File: src/rtl/shift_reg_pkg.sv
// rtl/shift_reg_pkg.sv - mode encodings shared by the shift register block and its users
package shift_reg_pkg;

  typedef logic [2:0] mode_t;

  localparam mode_t MODE_HOLD = 3'b000;
  localparam mode_t MODE_SHL  = 3'b001;
  localparam mode_t MODE_SHR  = 3'b010;
  localparam mode_t MODE_ROL  = 3'b011;
  localparam mode_t MODE_ROR  = 3'b100;
  localparam mode_t MODE_LOAD = 3'b101;
  localparam mode_t MODE_CLR  = 3'b110;

endpackage

File: src/rtl/sat_counter.sv
// rtl/sat_counter.sv - saturating up-counter with synchronous clear
module sat_counter #(
  parameter int CNT_W = 4
) (
  input  logic             clk,
  input  logic             rst_n,
  input  logic             inc,
  input  logic             clr,
  output logic [CNT_W-1:0] cnt
);

  localparam logic [CNT_W-1:0] CNT_MAX = '1;

  // clr wins over inc so a single-cycle break in a run always restarts the count
  always_ff @(posedge clk) begin
    if (!rst_n) begin
      cnt <= '0;
    end else if (clr) begin
      cnt <= '0;
    end else if (inc && (cnt != CNT_MAX)) begin
      cnt <= cnt + CNT_W'(1);
    end
  end

endmodule

File: src/rtl/shift_reg_ctrl.sv
// rtl/shift_reg_ctrl.sv - mode-selected shift/rotate/load register with match and zero-run tracking
module shift_reg_ctrl
  import shift_reg_pkg::*;
#(
  parameter int                 WIDTH   = 4,
  parameter int                 CNT_W   = 4,
  parameter logic [WIDTH-1:0]   PATTERN = WIDTH'(4'b1010)
) (
  input  logic             clk,
  input  logic             rst_n,
  input  logic             en,
  input  logic [2:0]       mode,
  input  logic             a,
  input  logic [WIDTH-1:0] d,
  output logic [WIDTH-1:0] r,
  output logic             zero,
  output logic             match,
  output logic             match_rise,
  output logic [CNT_W-1:0] zero_cnt
);

  logic [WIDTH-1:0] r_nx;
  logic             zero_nx;
  mode_t            mode_sel;

  assign mode_sel = mode;

  // Reserved encoding falls into the default arm and holds
  always_comb begin
    r_nx = r;
    if (en) begin
      case (mode_sel)
        MODE_HOLD: r_nx = r;
        MODE_SHL:  r_nx = {r[WIDTH-2:0], a};
        MODE_SHR:  r_nx = {a, r[WIDTH-1:1]};
        MODE_ROL:  r_nx = {r[WIDTH-2:0], r[WIDTH-1]};
        MODE_ROR:  r_nx = {r[0], r[WIDTH-1:1]};
        MODE_LOAD: r_nx = d;
        MODE_CLR:  r_nx = '0;
        default:   r_nx = r;
      endcase
    end
  end

  always_ff @(posedge clk) begin
    if (!rst_n) begin
      r <= '0;
    end else begin
      r <= r_nx;
    end
  end

  // Rising edge of match is taken from r and r_nx so the pulse lines up with the new r
  always_ff @(posedge clk) begin
    if (!rst_n) begin
      match_rise <= 1'b0;
    end else begin
      match_rise <= (r_nx == PATTERN) && (r != PATTERN);
    end
  end

  assign zero    = (r == '0);
  assign match   = (r == PATTERN);
  assign zero_nx = (r_nx == '0);

  sat_counter #(
    .CNT_W (CNT_W)
  ) u_zero_cnt (
    .clk   (clk),
    .rst_n (rst_n),
    .inc   (zero_nx),
    .clr   (!zero_nx),
    .cnt   (zero_cnt)
  );

endmodule

File: config.mk
export PLATFORM = ihp-sg13g2
export DESIGN_NAME = shift_reg_ctrl
export DESIGN_NICKNAME = d
export VERILOG_FILES = /design/src/rtl/shift_reg_pkg.sv /design/src/rtl/sat_counter.sv /design/src/rtl/shift_reg_ctrl.sv
export SDC_FILE = /design/constraint.sdc
export NUM_CORES = 1
export LEC_CHECK = 0
export BUFFER_PORTS_ARGS = -buffer_cell sg13g2_buf_4
export CAP_MARGIN = 40
export CORE_AREA = 25 25 88 91
export DETAILED_ROUTE_END_ITERATION = 6
export DIE_AREA = 0 0 113 116
export GPL_TIMING_DRIVEN = 0
export SETUP_SLACK_MARGIN = 0.3
export SLEW_MARGIN = 5
export SYNTH_ARGS = -nofsm -noshare
export SYNTH_HDL_FRONTEND = slang
export SYNTH_SLANG_ARGS = --single-unit
File: constraint.sdc
create_clock -name clk -period 1.65 [get_ports clk]
set_input_delay 0.33 -clock clk [delete_from_list [all_inputs] [get_ports clk]]
set_output_delay 0.33 -clock clk [all_outputs]
set_load 0.01 [all_outputs]
[Yosys cells after proc, flatten, opt, wreduce, memory -nomap -nowiden]
Index checks and enable logic that the tools add are counted.
Word-level totals
  register bits after elaboration: 9
Operators by class
  multiplexer cells: 2
  reductions and logical operators: 5
  equality and inequality tests: 10
  add/subtract/negate cells: 1
Operators by type and width (count)
  $pmux W4 S6: 1
  $eq A3 B3 Y1 const B: 3
  $eq A4 B4 Y1 const B: 2
  $logic_not A4 Y1: 2
  $ne A4 B4 Y1 const B: 2
  $eq A3 B2 Y1 const B: 2
  $add A4 B1 Y4 const B: 1
  $mux W4: 1
  $eq A3 B1 Y1 const B: 1
  $logic_and A1 B1 Y1: 2
  $reduce_and A2 Y1: 1

[Depth between registers and ports, before layout]
Gate-level depths: netlist (run 1).
  word-level depth: 5
  depth in mapped cells: 6
  depth with buffers taken out: 5

[Modules after synthesis]
A second synthesis (run 1) with hierarchy kept.
Unflattened totals
  cells, all modules: 79
  area, all modules: 1148.3 um2
Modules (own cells, without submodules)
  shift_reg_ctrl: seq. area each 244.9 um2, cells each 57, instances 1, area each 790.9 um2
  sat_counter: seq. area each 196.0 um2, cells each 22, instances 1, area each 357.4 um2

[Worst setup path before layout (run 1)]
No wires, ideal clock.
  path kind: in2reg
  start: input port mode[2]
  end: register u_zero_cnt.cnt[2]
  stages: 6
  required time: 1.513 ns
  arrival: 1.018 ns
  slack: 0.494 ns
  path through: buf_16 -> mux2_1 -> a22oi_1 -> and4_1 -> a21oi_2 -> nor4_2
On the way
  longest elaborated chain between the ends: 5
RTL lines
  start, declared: line shift_reg_ctrl.sv:12  | input logic [2:0] mode,
  $eq A3 B3 Y1, or another cell as far along: line shift_reg_ctrl.sv:32  | case (mode_sel)
  $pmux W4 S6 (*): line shift_reg_ctrl.sv:32
  $mux W4 (*): line shift_reg_ctrl.sv:31  | if (en) begin
  $logic_not A4 Y1 (*): line shift_reg_ctrl.sv:64  | assign zero_nx = (r_nx == '0);
  $reduce_and A2 Y1 (no source line) / $logic_and A1 B1 Y1 (equally long branches)
  end signal, assigned: line sat_counter.sv:21  | cnt <= cnt + CNT_W'(1);
  end, declared: line sat_counter.sv:9  | output logic [CNT_W-1:0] cnt
Mark *: on every way between the ends. The rest lies on a longest branch, timed or not.
A chain may end at the register's enable or synchronous reset.

[Final worst setup path (run 1)]
Same ends and word-level chain as after synthesis.

==> out/qor.yml, run 1 <==
status: "finished, final reports clean"
via_per_inst: 5.67
fmax_ghz: 0.804
area_growth_pct: 34.5
syn_area_per_cell_um2: 14.7
htreeDepth: 1
routedWlPerCell_um: 22.3
synth_top_area_cell: "dfrbpq_1"
rrSetupSlack_ns: 0.63
post_cts_resized: 0
final_cells: 112
firstDrtPassIters: 4
final_core_util_pct: 38.4
dp_hpwl_mm: 2.07
final_cell_area_um2: 1540
drt-total-wl_mm: 2.50
cts_tree: "built"
postPlaceCellArea_um2: 1510
setup_ws_ns: 0.406
leakagePower_nw: 163
cts_root_buffer: "buf_2"
crit_slowest_cell: "mux2_1"
p_per_area_nw_per_um2: 312
rows: 17
holdCritPathClass: "flop to flop"
clockBufferDepth: 2
netlist_top_cells_area: "dfrbpq_1 (39%), nand2_1 (6.3%), a21oi_1 (4.8%), nand3_1 (4.8%), buf_16 (4.0%)"
rsz0062_at_grt: "false"
period_share_pct: 75.4
hold_viol_final: 0
ys_ff_latch: 9
clk_pin_slew_ns: 0.06
yosysMostFrequentCell: "nand2_1"
period_needed_ns: 1.24
tightest_slew_ns: 0.236
finalSetupViolCount: 0
vdd_drop_max_mv: 0.935
nNetsFinal: 124
whs_ns: 0.350
yosysWarnings: 1
drtAntennaViolNets: 0
numCtsBuffers: 3
synth_cell_type_count: 26
overflow: 0
crit_required_ns: 1.68
slew_headroom_pct: 90.6
startpoint: "mode[2]"
grt_max_degree: 9
die-area_um2: 13100
worstReg2RegEnd: "u_zero_cnt.cnt[2]"
drive_gt1_share_pct: 25.9
critPathArrivalTime_ns: 1.28
path_cells: "buf_16, buf_1, mux2_1, a22oi_1, and4_1, a21oi_2, nor4_2"
start_util_pct: 28.6
antenna_found_initial: 0
hold_buffers: 0
ff2ff_path_depth: 5
die_h_um: 116
grt_pass1_vias: 629
clock_sinks: 9
drt_iter0_drc: 40
num_antenna_cells: 0
synth_top_area_share_pct: 38.5
endpoint_kind: "flop"
clk_latency_ns: 0.16
finClkSkew_ns: 0.00644
synth_area_um2: 1140
place_congestion: 0.530
r2r-start: "r[1]"
synthFlopType: "dfrbpq_1"
drc: 0
numPlacedInstances: 108
setup_tns_ns: 0
start_kind: "primary input"
hp-start: "u_zero_cnt.cnt[3]"
n_fill_cell: 261
ios: 22
nWellTaps: 0
dieWidth_um: 113
drv_fanout: 0
grt_pass1_wl_mm: 3.93
cp_max_fo: 8
crit_path_end: "u_zero_cnt.cnt[2]"
yosysSeqAreaShare_pct: 38.5
critical_path_class: "primary input to flop"
slew_viol_final: 0
ys_top_cells_by_count: "nand2_1 (10), dfrbpq_1 (9), a21oi_1 (6), nand3_1 (6)"
core_um2: 4010
port_buffers: 20
cts_setup_buffers: 0
post-place-ws_ns: 0.230
vias: 635
max_cap_viol_count: 0
netlist_instances: 78
p_total_uw: 480
grt_util_all_layers_pct: 2.79
critical-path-max-stage-delay_ns: 0.20
==> logic make-up after synthesis <==
| family | share of synthesized area (%) |
|---|---|
| AOI/OAI and AO/OA | 13.9 |
| muxes | 1.58 |
| DFF | 38.5 |
| and+or+nand+nor | 36.9 |
| other | 0.634 |
| xor gates and xnor gates | 1.27 |
| buffers and inverters | 7.13 |
==> power by group <==
| part | internal (mW) | switching, mW | total (mW) |
|---|---|---|---|
| clock network | 0.0379 | 0.0489 | 0.0870 |
| registers | 0.305 | 0.00832 | 0.314 |
| logic | 0.0439 | 0.0358 | 0.0797 |
| total | 0.387 | 0.0930 | 0.480 |
==> layout make-up <==
class	instances	area, µm²	share of cell area [%]
multi-input combinational	61	615	39.9
sequential	9	441	28.6
timing repair buffer	22	305	19.8
tie	9	65.3	4.24
buffer	2	54.4	3.53
clock buffer	3	27.2	1.77
inverter	5	27.2	1.77
clock inverter	1	5.44	0.353
==> cells in the final DEF (no fill, tap or decap) <==
cell type,count
tiehi,9
dfrbpq_1,9
or3_2,1
nor2_1,4
o21ai_1,5
mux2_1,1
nor4_2,2
or2_1,1
and4_1,2
nand3b_1,3
buf_16,1
nor2b_1,3
a22oi_1,3
a21oi_2,1
buf_2,4
nor3_1,4
buf_4,20
nand4_1,1
buf_1,2
nand3_1,6
nand2_1,10
and2_1,1
inv_1,6
nand2b_1,4
and3_1,1
a21o_1,1
a21oi_1,6
xor2_1,1
==> state kept, by name (all words and copies together) (netlist names) <==
register / cells
r: 4
u_zero_cnt.cnt: 4
match_rise: 1
==> critical path, delay by kind of cell <==
family / cells / cell delay (ns)
muxes: 1 / 0.20
buffers and inverters: 2 / 0.20
AOI/OAI and AO/OA: 2 / 0.21
and+or+nand+nor: 2 / 0.34
==> routing by layer <==
layer / wire length (µm) / vias up / GRT usage, % / share of wire [%]
Metal1: - / 340 / - / -
Metal2: 1040 / 285 / 5.59 / 42
Metal3: 1430 / 10 / 5.52 / 57
Metal4: 35 / 0 / 0 / 1.4
Metal5: 0 / - / 0 / 0
==> worst min path at each step <==
| stage | end | slack (ns) | cells past startpoint |
|---|---|---|---|
| CTS | u_zero_cnt.cnt[3] | 0.36 | 2 |
| detailed placement | u_zero_cnt.cnt[3] | 0.34 | 2 |
| global placement | u_zero_cnt.cnt[3] | 0.34 | 2 |
| floorplan | u_zero_cnt.cnt[3] | 0.33 | 2 |
| global route | r[2] | 0.35 | 3 |
| finish | u_zero_cnt.cnt[3] | 0.35 | 2 |
No activity file was read; power rests on OpenSTA's default activity.
==> inputs of run 2 (changes only) <==
- ABC_AREA: default -> 1
- clock period: 1.65 -> 1.2 ns (I/O delays scaled with it)
==> run 2 against run 1 <==
Worst hold slack worse by 0.10 ns. Combinational power is 100% higher. Synthesized cell count is 23% higher. Sequential cell count stayed put.
==> out/qor.yml, run 2 <==
area_growth_pct: 64.1
via_per_inst: 5.11  # -9.9%
grt_pass1_wl_mm: 4.55  # +16%
path_cells: "buf_16, inv_8, nand3_1, o21ai_1, nor2_2, o21ai_1, nand2_1, nor4_2"
pwr-share-comb_pct: 22.7  # +6.1 points
crit_slowest_cell: "o21ai_1"
netlist_top_cells_area: "dfrbpq_1 (37%), nand2_1 (11%), nor2b_1 (6.8%), nand3_1 (6.1%), nor2_1 (6.1%)"
layout_common_cells: "buf_4 (18), buf_1 (15), nand2_1 (13), tiehi (9)"
switching_share_pct: 20.1  # +0.77 points
drtAntennaViolNets: 0  # unchanged
final_core_util_pct: 49.0  # +11 points
antenna_found_initial: 0  # unchanged
drc: 0  # unchanged
cts_tree: "built"
worstReg2RegEnd: "match_rise"
overflow: 0  # unchanged
p_per_area_nw_per_um2: 361  # +16%
core_um2: 4010  # unchanged
netlist_instances: 96  # +23%
vdd_drop_max_mv: 4.23  # +350%
path_buf_inv: 2  # unchanged
die_h_um: 116  # unchanged
crit_required_ns: 1.21  # -0.47 ns
ys_ff_latch: 9  # unchanged
tightest_slew_ns: 0.150  # -0.0859 ns
setup_ws_ns: 0.137  # -0.269 ns
max_cap_viol_count: 0  # unchanged
top_regs: "r (4), u_zero_cnt.cnt (4), match_rise (1)"
ios: 22  # unchanged
p_int_uw: 566  # +46%
cp_num_cells: 8  # +1
clock_sinks: 9  # unchanged
port_buffers: 21  # +5.0%
n_fill_cell: 248  # -5.0%
seq_power_share_pct: 60.8  # -4.5 points
period_share_pct: 88.5
critical-path-top-delay-family: "simple AND/OR/NAND/NOR gates"
leakagePower_nw: 142  # -13%
rrSetupSlack_ns: 0.21  # -0.42 ns
ys_top_cells_by_count: "nand2_1 (18), nor2_1 (10), dfrbpq_1 (9), inv_1 (9), nor2b_1 (9)"
routedWlPerCell_um: 19.9  # -11%
p_total_uw: 709  # +48%
slew_headroom_pct: 94.0  # +3.4 points
finalSetupViolCount: 0  # unchanged
numPlacedInstances: 125  # +16%
p_clk_share_pct: 16.6  # -1.5 points
setup_tns_ns: 0  # unchanged
multi_input_area_um2: 728  # +18%
grt_max_degree: 8  # -1
nNetsFinal: 161  # +30%
htreeDepth: 1  # unchanged
start_util_pct: 29.9  # +1.3 points
holdCritPathClass: "primary input to flop"
rsz0062_at_grt: "true"
vias: 761  # +20%
drt-total-wl_mm: 2.96  # +18%
endpoint_kind: "flop"
ff2ff_path_depth: 6  # +1
firstDrtPassIters: 4  # unchanged
critical_path_class: "primary input to flop"
layout_commonest_cell: "buf_4"
nWellTaps: 0  # unchanged
startpoint: "mode[1]"
drv_fanout: 0  # unchanged
post-place-ws_ns: -0.0235  # -0.253 ns
place_congestion: 0.539  # +1.7%
numCtsBuffers: 3  # unchanged
clockBufferDepth: 2  # unchanged
yosysWarnings: 1  # unchanged
finClkSkew_ns: 0.00451  # -0.00193 ns
synth_area_um2: 1200  # +4.6%
die-area_um2: 13100  # unchanged
yosysMostFrequentCell: "nand2_1"
drive_gt1_share_pct: 41.6  # +16 points
grt_util_all_layers_pct: 3.12  # +0.34 points
synth_cell_type_count: 19  # -27%
regArea_um2: 448  # +1.6%
syn_area_per_cell_um2: 12.5  # -15%
period_needed_ns: 1.06
synth_top_area_cell: "dfrbpq_1"
clk_latency_ns: 0.16  # about the same
critPathArrivalTime_ns: 1.07  # -0.21 ns
yosysSeqAreaShare_pct: 36.8  # -1.7 points
drt_iter0_drc: 70  # +75%
clk_pin_slew_ns: 0.06  # about the same
hold_buffers: 0  # unchanged
cp_max_fo: 6  # -2
status: "finished, final reports clean"
crit_path_end: "match_rise"
rows: 17  # unchanged
dp_hpwl_mm: 2.17  # +4.7%
p_switching_uw: 143  # +53%
cts_root_buffer: "buf_2"
hold_viol_final: 0  # unchanged
crit_top_cell: "o21ai_1"
num_antenna_cells: 0  # unchanged
start_kind: "primary input"
critical-path-max-stage-delay_ns: 0.16  # -0.04 ns
synthFlopType: "dfrbpq_1"
dieWidth_um: 113  # unchanged
r2r-start: "r[0]"
slew_viol_final: 0  # unchanged
synth_top_area_share_pct: 36.8  # -1.7 points
fmax_ghz: 0.941
grt_pass1_vias: 758  # +21%
final_cells: 149  # +33%
## run 2: changes by cell type after synthesis, sizes merged, moves of 2 or more
cell | previous run | this run
a21oi | 7 | 3
a22oi | 3 | 0
and4 | 2 | 0
buf | 2 | 0
inv | 5 | 12
nand2 | 10 | 20
nand3 | 6 | 8
nand3b | 3 | 0
nor2 | 4 | 14
nor2b | 3 | 9
nor3 | 4 | 7
## run 2: how the worst min path moves through the flow
stage,start,to,cells after the start
2_1_floorplan,u_zero_cnt.cnt[3],u_zero_cnt.cnt[3],2
3_3_place_gp,u_zero_cnt.cnt[3],u_zero_cnt.cnt[3],2
3_5_place_dp,u_zero_cnt.cnt[1],u_zero_cnt.cnt[1],2
4_1_cts,rst_n,r[2],2
5_1_grt,rst_n,r[0],2
6_report,rst_n,r[2],2
## run 2: layer usage
metal	wire, µm	track usage [%]
Metal3	1350	5.12
Metal5	0	0
Metal2	1560	7.59
Metal4	48	0
## run 2: kinds of logic after synthesis
| kind of cell | synth area share, % |
|---|---|
| AO/OA/AOI/OAI | 5.30 |
| XOR/XNOR | 1.21 |
| buffers and inverters | 6.82 |
| flip-flops | 36.8 |
| other | 0.606 |
| AND/OR/NAND/NOR | 49.2 |
## run 2: through the flow
stage	area [µm²]	hold WS, ns
2_1_floorplan	1280	0.322
3_3_place_gp	1580	0.321
3_5_place_dp	1580	0.345
4_1_cts	1860	0.242
5_1_grt	1970	0.235
6_report	1970	0.246
## run 2: worst reg2reg max path, stage delays in order, from the launching register on
cell and delay [ns]:
dfrbpq_2 0.21, nand3_1 0.08, o21ai_1 0.07, nor2_2 0.07, o21ai_1 0.16, nand2_1 0.11
nor4_2 0.15
## run 2: final cells by class
class	count	area share [%]
sequential	9	22.8
clock buffer	3	1.39
multi-input combinational	74	37.0
tie	9	3.32
inverter	12	5.63
clock inverter	1	0.277
timing repair buffer	41	29.5
## run 2: repair_timing
item,in CTS,in global routing
pin swaps,10,11
gates resized for setup,19,12
setup endpoints to repair,7,9
setup buffers,13,7
## run 2: power groups by stage
stage / registers [mW] / logic, mW / clock network [mW]
after global placement: 0.437 / 0.119 / 0
final: 0.431 / 0.161 / 0.117
after CTS: 0.430 / 0.149 / 0.123
after floorplan: 0.437 / 0.0587 / 0
after detailed placement: 0.437 / 0.120 / 0
after global routing: 0.430 / 0.176 / 0.137
==> inputs of run 3 (changes only) <==
- RECOVER_POWER: default -> 100
==> run 3 against run 2 <==
Global-route usage did not move. Clock skew barely moved. Combinational power fell by 6%. Die area did not move. Clock-buffer cell count did not move. Sequential share of layout area rose by 0.51 points. Total power fell by 1.7%. Via count fell by 1.2%.
==> out/qor.yml, run 3 (synthesized netlist as in run 2, its figures left out) <==
drv_fanout: 0  # unchanged
critical-path-max-stage-delay_ns: 0.16  # about the same
max_cap_viol_count: 0  # unchanged
core_um2: 4010  # unchanged
wl_metal3_mm: 1.34  # -0.52%
hold_viol_final: 0  # unchanged
overflow: 0  # unchanged
antenna_found_initial: 0  # unchanged
vdd_drop_max_mv: 4.29  # +1.4%
hp-start: "rst_n"
finalSetupViolCount: 0  # unchanged
area_growth_pct: 57.9
cp_max_fo: 6  # unchanged
final_core_util_pct: 47.1  # -1.9 points
port_buffers: 21  # unchanged
drt_iter0_drc: 65  # -7.1%
dr_wl_metal4_um: 59  # +23%
holdCritPathClass: "primary input to flop"
final_cells: 149  # unchanged
ff2ff_path_depth: 10  # +4
setup_tns_ns: 0  # unchanged
dieWidth_um: 113  # unchanged
drtAntennaViolNets: 0  # unchanged
drc: 0  # unchanged
crit_required_ns: 1.21  # about the same
crit_slowest_cell: "o21ai_1"
firstDrtPassIters: 4  # unchanged
cts_tree: "built"
cp_num_cells: 8  # unchanged
rows: 17  # unchanged
leakagePower_nw: 143  # +0.34%
path_cells: "buf_16, inv_8, nand3_1, o21ai_1, nor2_2, o21ai_1, nand2_1, nor4_2"
nWellTaps: 0  # unchanged
grt_max_degree: 8  # unchanged
endpoint_kind: "flop"
dp_hpwl_mm: 2.17  # unchanged
routedWlPerCell_um: 19.9  # +0.10%
wl_metal2_mm: 1.56  # about the same
crit_top_cell: "o21ai_1"
drt-total-wl_mm: 2.96  # +0.10%
grt_util_all_layers_pct: 3.12  # unchanged
slew_viol_final: 0  # unchanged
critical-path-top-delay-family: "simple AND/OR/NAND/NOR gates"
numCtsBuffers: 3  # unchanged
ios: 22  # unchanged
place_congestion: 0.539  # unchanged
layout_commonest_cell: "buf_1"
slew_headroom_pct: 94.0  # about the same
vias: 752  # -1.2%
grt_pass1_vias: 758  # unchanged
clk_latency_ns: 0.16  # about the same
p_per_area_nw_per_um2: 369  # +2.2%
die-area_um2: 13100  # unchanged
tightest_slew_ns: 0.151  # +0.000221 ns
layout_common_cells: "buf_1 (23), nand2_1 (14), buf_4 (13), dfrbpq_1 (9), tiehi (9)"
finClkSkew_ns: 0.00447  # -0.0000461 ns
num_antenna_cells: 0  # unchanged
critical_path_class: "primary input to flop"
period_needed_ns: 1.05  # -0.00955 ns
critPathArrivalTime_ns: 1.06  # about the same
hold_buffers: 0  # unchanged
period_share_pct: 87.7  # -0.80 points
via_per_inst: 5.05  # -1.2%
path_buf_inv: 2  # unchanged
numPlacedInstances: 125  # unchanged
r2r-start: "r[0]"
startpoint: "mode[1]"
fmax_ghz: 0.950  # +0.91%
clockBufferDepth: 2  # unchanged
die_h_um: 116  # unchanged
start_kind: "primary input"
nNetsFinal: 161  # unchanged
htreeDepth: 1  # unchanged
grt_pass1_wl_mm: 4.55  # unchanged
status: "finished, final reports clean"
clock_sinks: 9  # unchanged
top_regs: "r (4), u_zero_cnt.cnt (4), match_rise (1)"
worstHoldPathCells: 2  # unchanged
drive_gt1_share_pct: 32.2  # -9.4 points
rsz0062_at_grt: "true"
start_util_pct: 29.9  # unchanged
cts_root_buffer: "buf_2"
clk_pin_slew_ns: 0.06  # about the same
[run 3: changes by cell type in the layout (fill, tap and decap cells not counted)]
cell	previous run	this run
buf_1	15	23
buf_4	18	13
dfrbpq_1	5	9
dfrbpq_2	4	0
buf_2	6	4
buf_8	2	1
nand2_1	13	14
nand2_2	7	6
nor3_1	3	4
nor3_2	4	3
[run 3: layer usage]
metal | GRT usage (%) | share of wire, %
Metal4 | 0 | 2.0
Metal3 | 5.12 | 45
Metal5 | 0 | 0
Metal2 | 7.59 | 53
[run 3: what timing repair did]
action | in CTS | in global routing
pin swaps | 10 | 11
setup endpoints to repair | 7 | 9
resized for setup | 19 | 12
setup buffers | 13 | 7
[run 3: path summary, 6_finish.rpt]
kind,to,slack (ns)
max,match_rise,0.15
max reg2reg,u_zero_cnt.cnt[2],0.17
min reg2reg,u_zero_cnt.cnt[3],0.34
min,r[2],0.25
[run 3: metrics by stage]
| step | hold slack, ns | cell area, µm² | power [mW] | setup slack [ns] |
|---|---|---|---|---|
| 5_1_grt | 0.235 | 1890 | 0.731 | 0.0559 |
| 3_3_place_gp | 0.321 | 1580 | 0.556 | 0.00826 |
| 4_1_cts | 0.242 | 1860 | 0.702 | 0.208 |
| 3_5_place_dp | 0.345 | 1580 | 0.557 | -0.0235 |
| 6_report | 0.246 | 1890 | 0.697 | 0.147 |
| 2_1_floorplan | 0.322 | 1280 | 0.496 | 0.259 |
[run 3: cell type report]
| cell class | count | area (µm²) |
|---|---|---|
| multi-input cells | 74 | 717 |
| clock inverters | 1 | 5.44 |
| inverters | 12 | 111 |
| fillers | 260 | 2120 |
| clock buffers | 3 | 27.2 |
| tie cells | 9 | 65.3 |
| flip-flops and latches | 9 | 441 |
| repair buffers | 41 | 524 |
[run 3: report_power, final]
part	switching, mW	total, mW	internal, mW
sequential	0.00691	0.428	0.422
combinational	0.0695	0.151	0.0815
clock	0.0651	0.117	0.0522
total	0.141	0.697	0.555
[run 3: worst register-to-register path, stage delays in order (launching register included)]
cell and delay [ns]:
dfrbpq_1 0.21, inv_2 0.05, nor3_1 0.05, nor2_2 0.05, nand2_1 0.08, buf_1 0.09
a21oi_1 0.11, nand2_2 0.07, nor3_2 0.10, nor2b_1 0.04, nor2_1 0.06
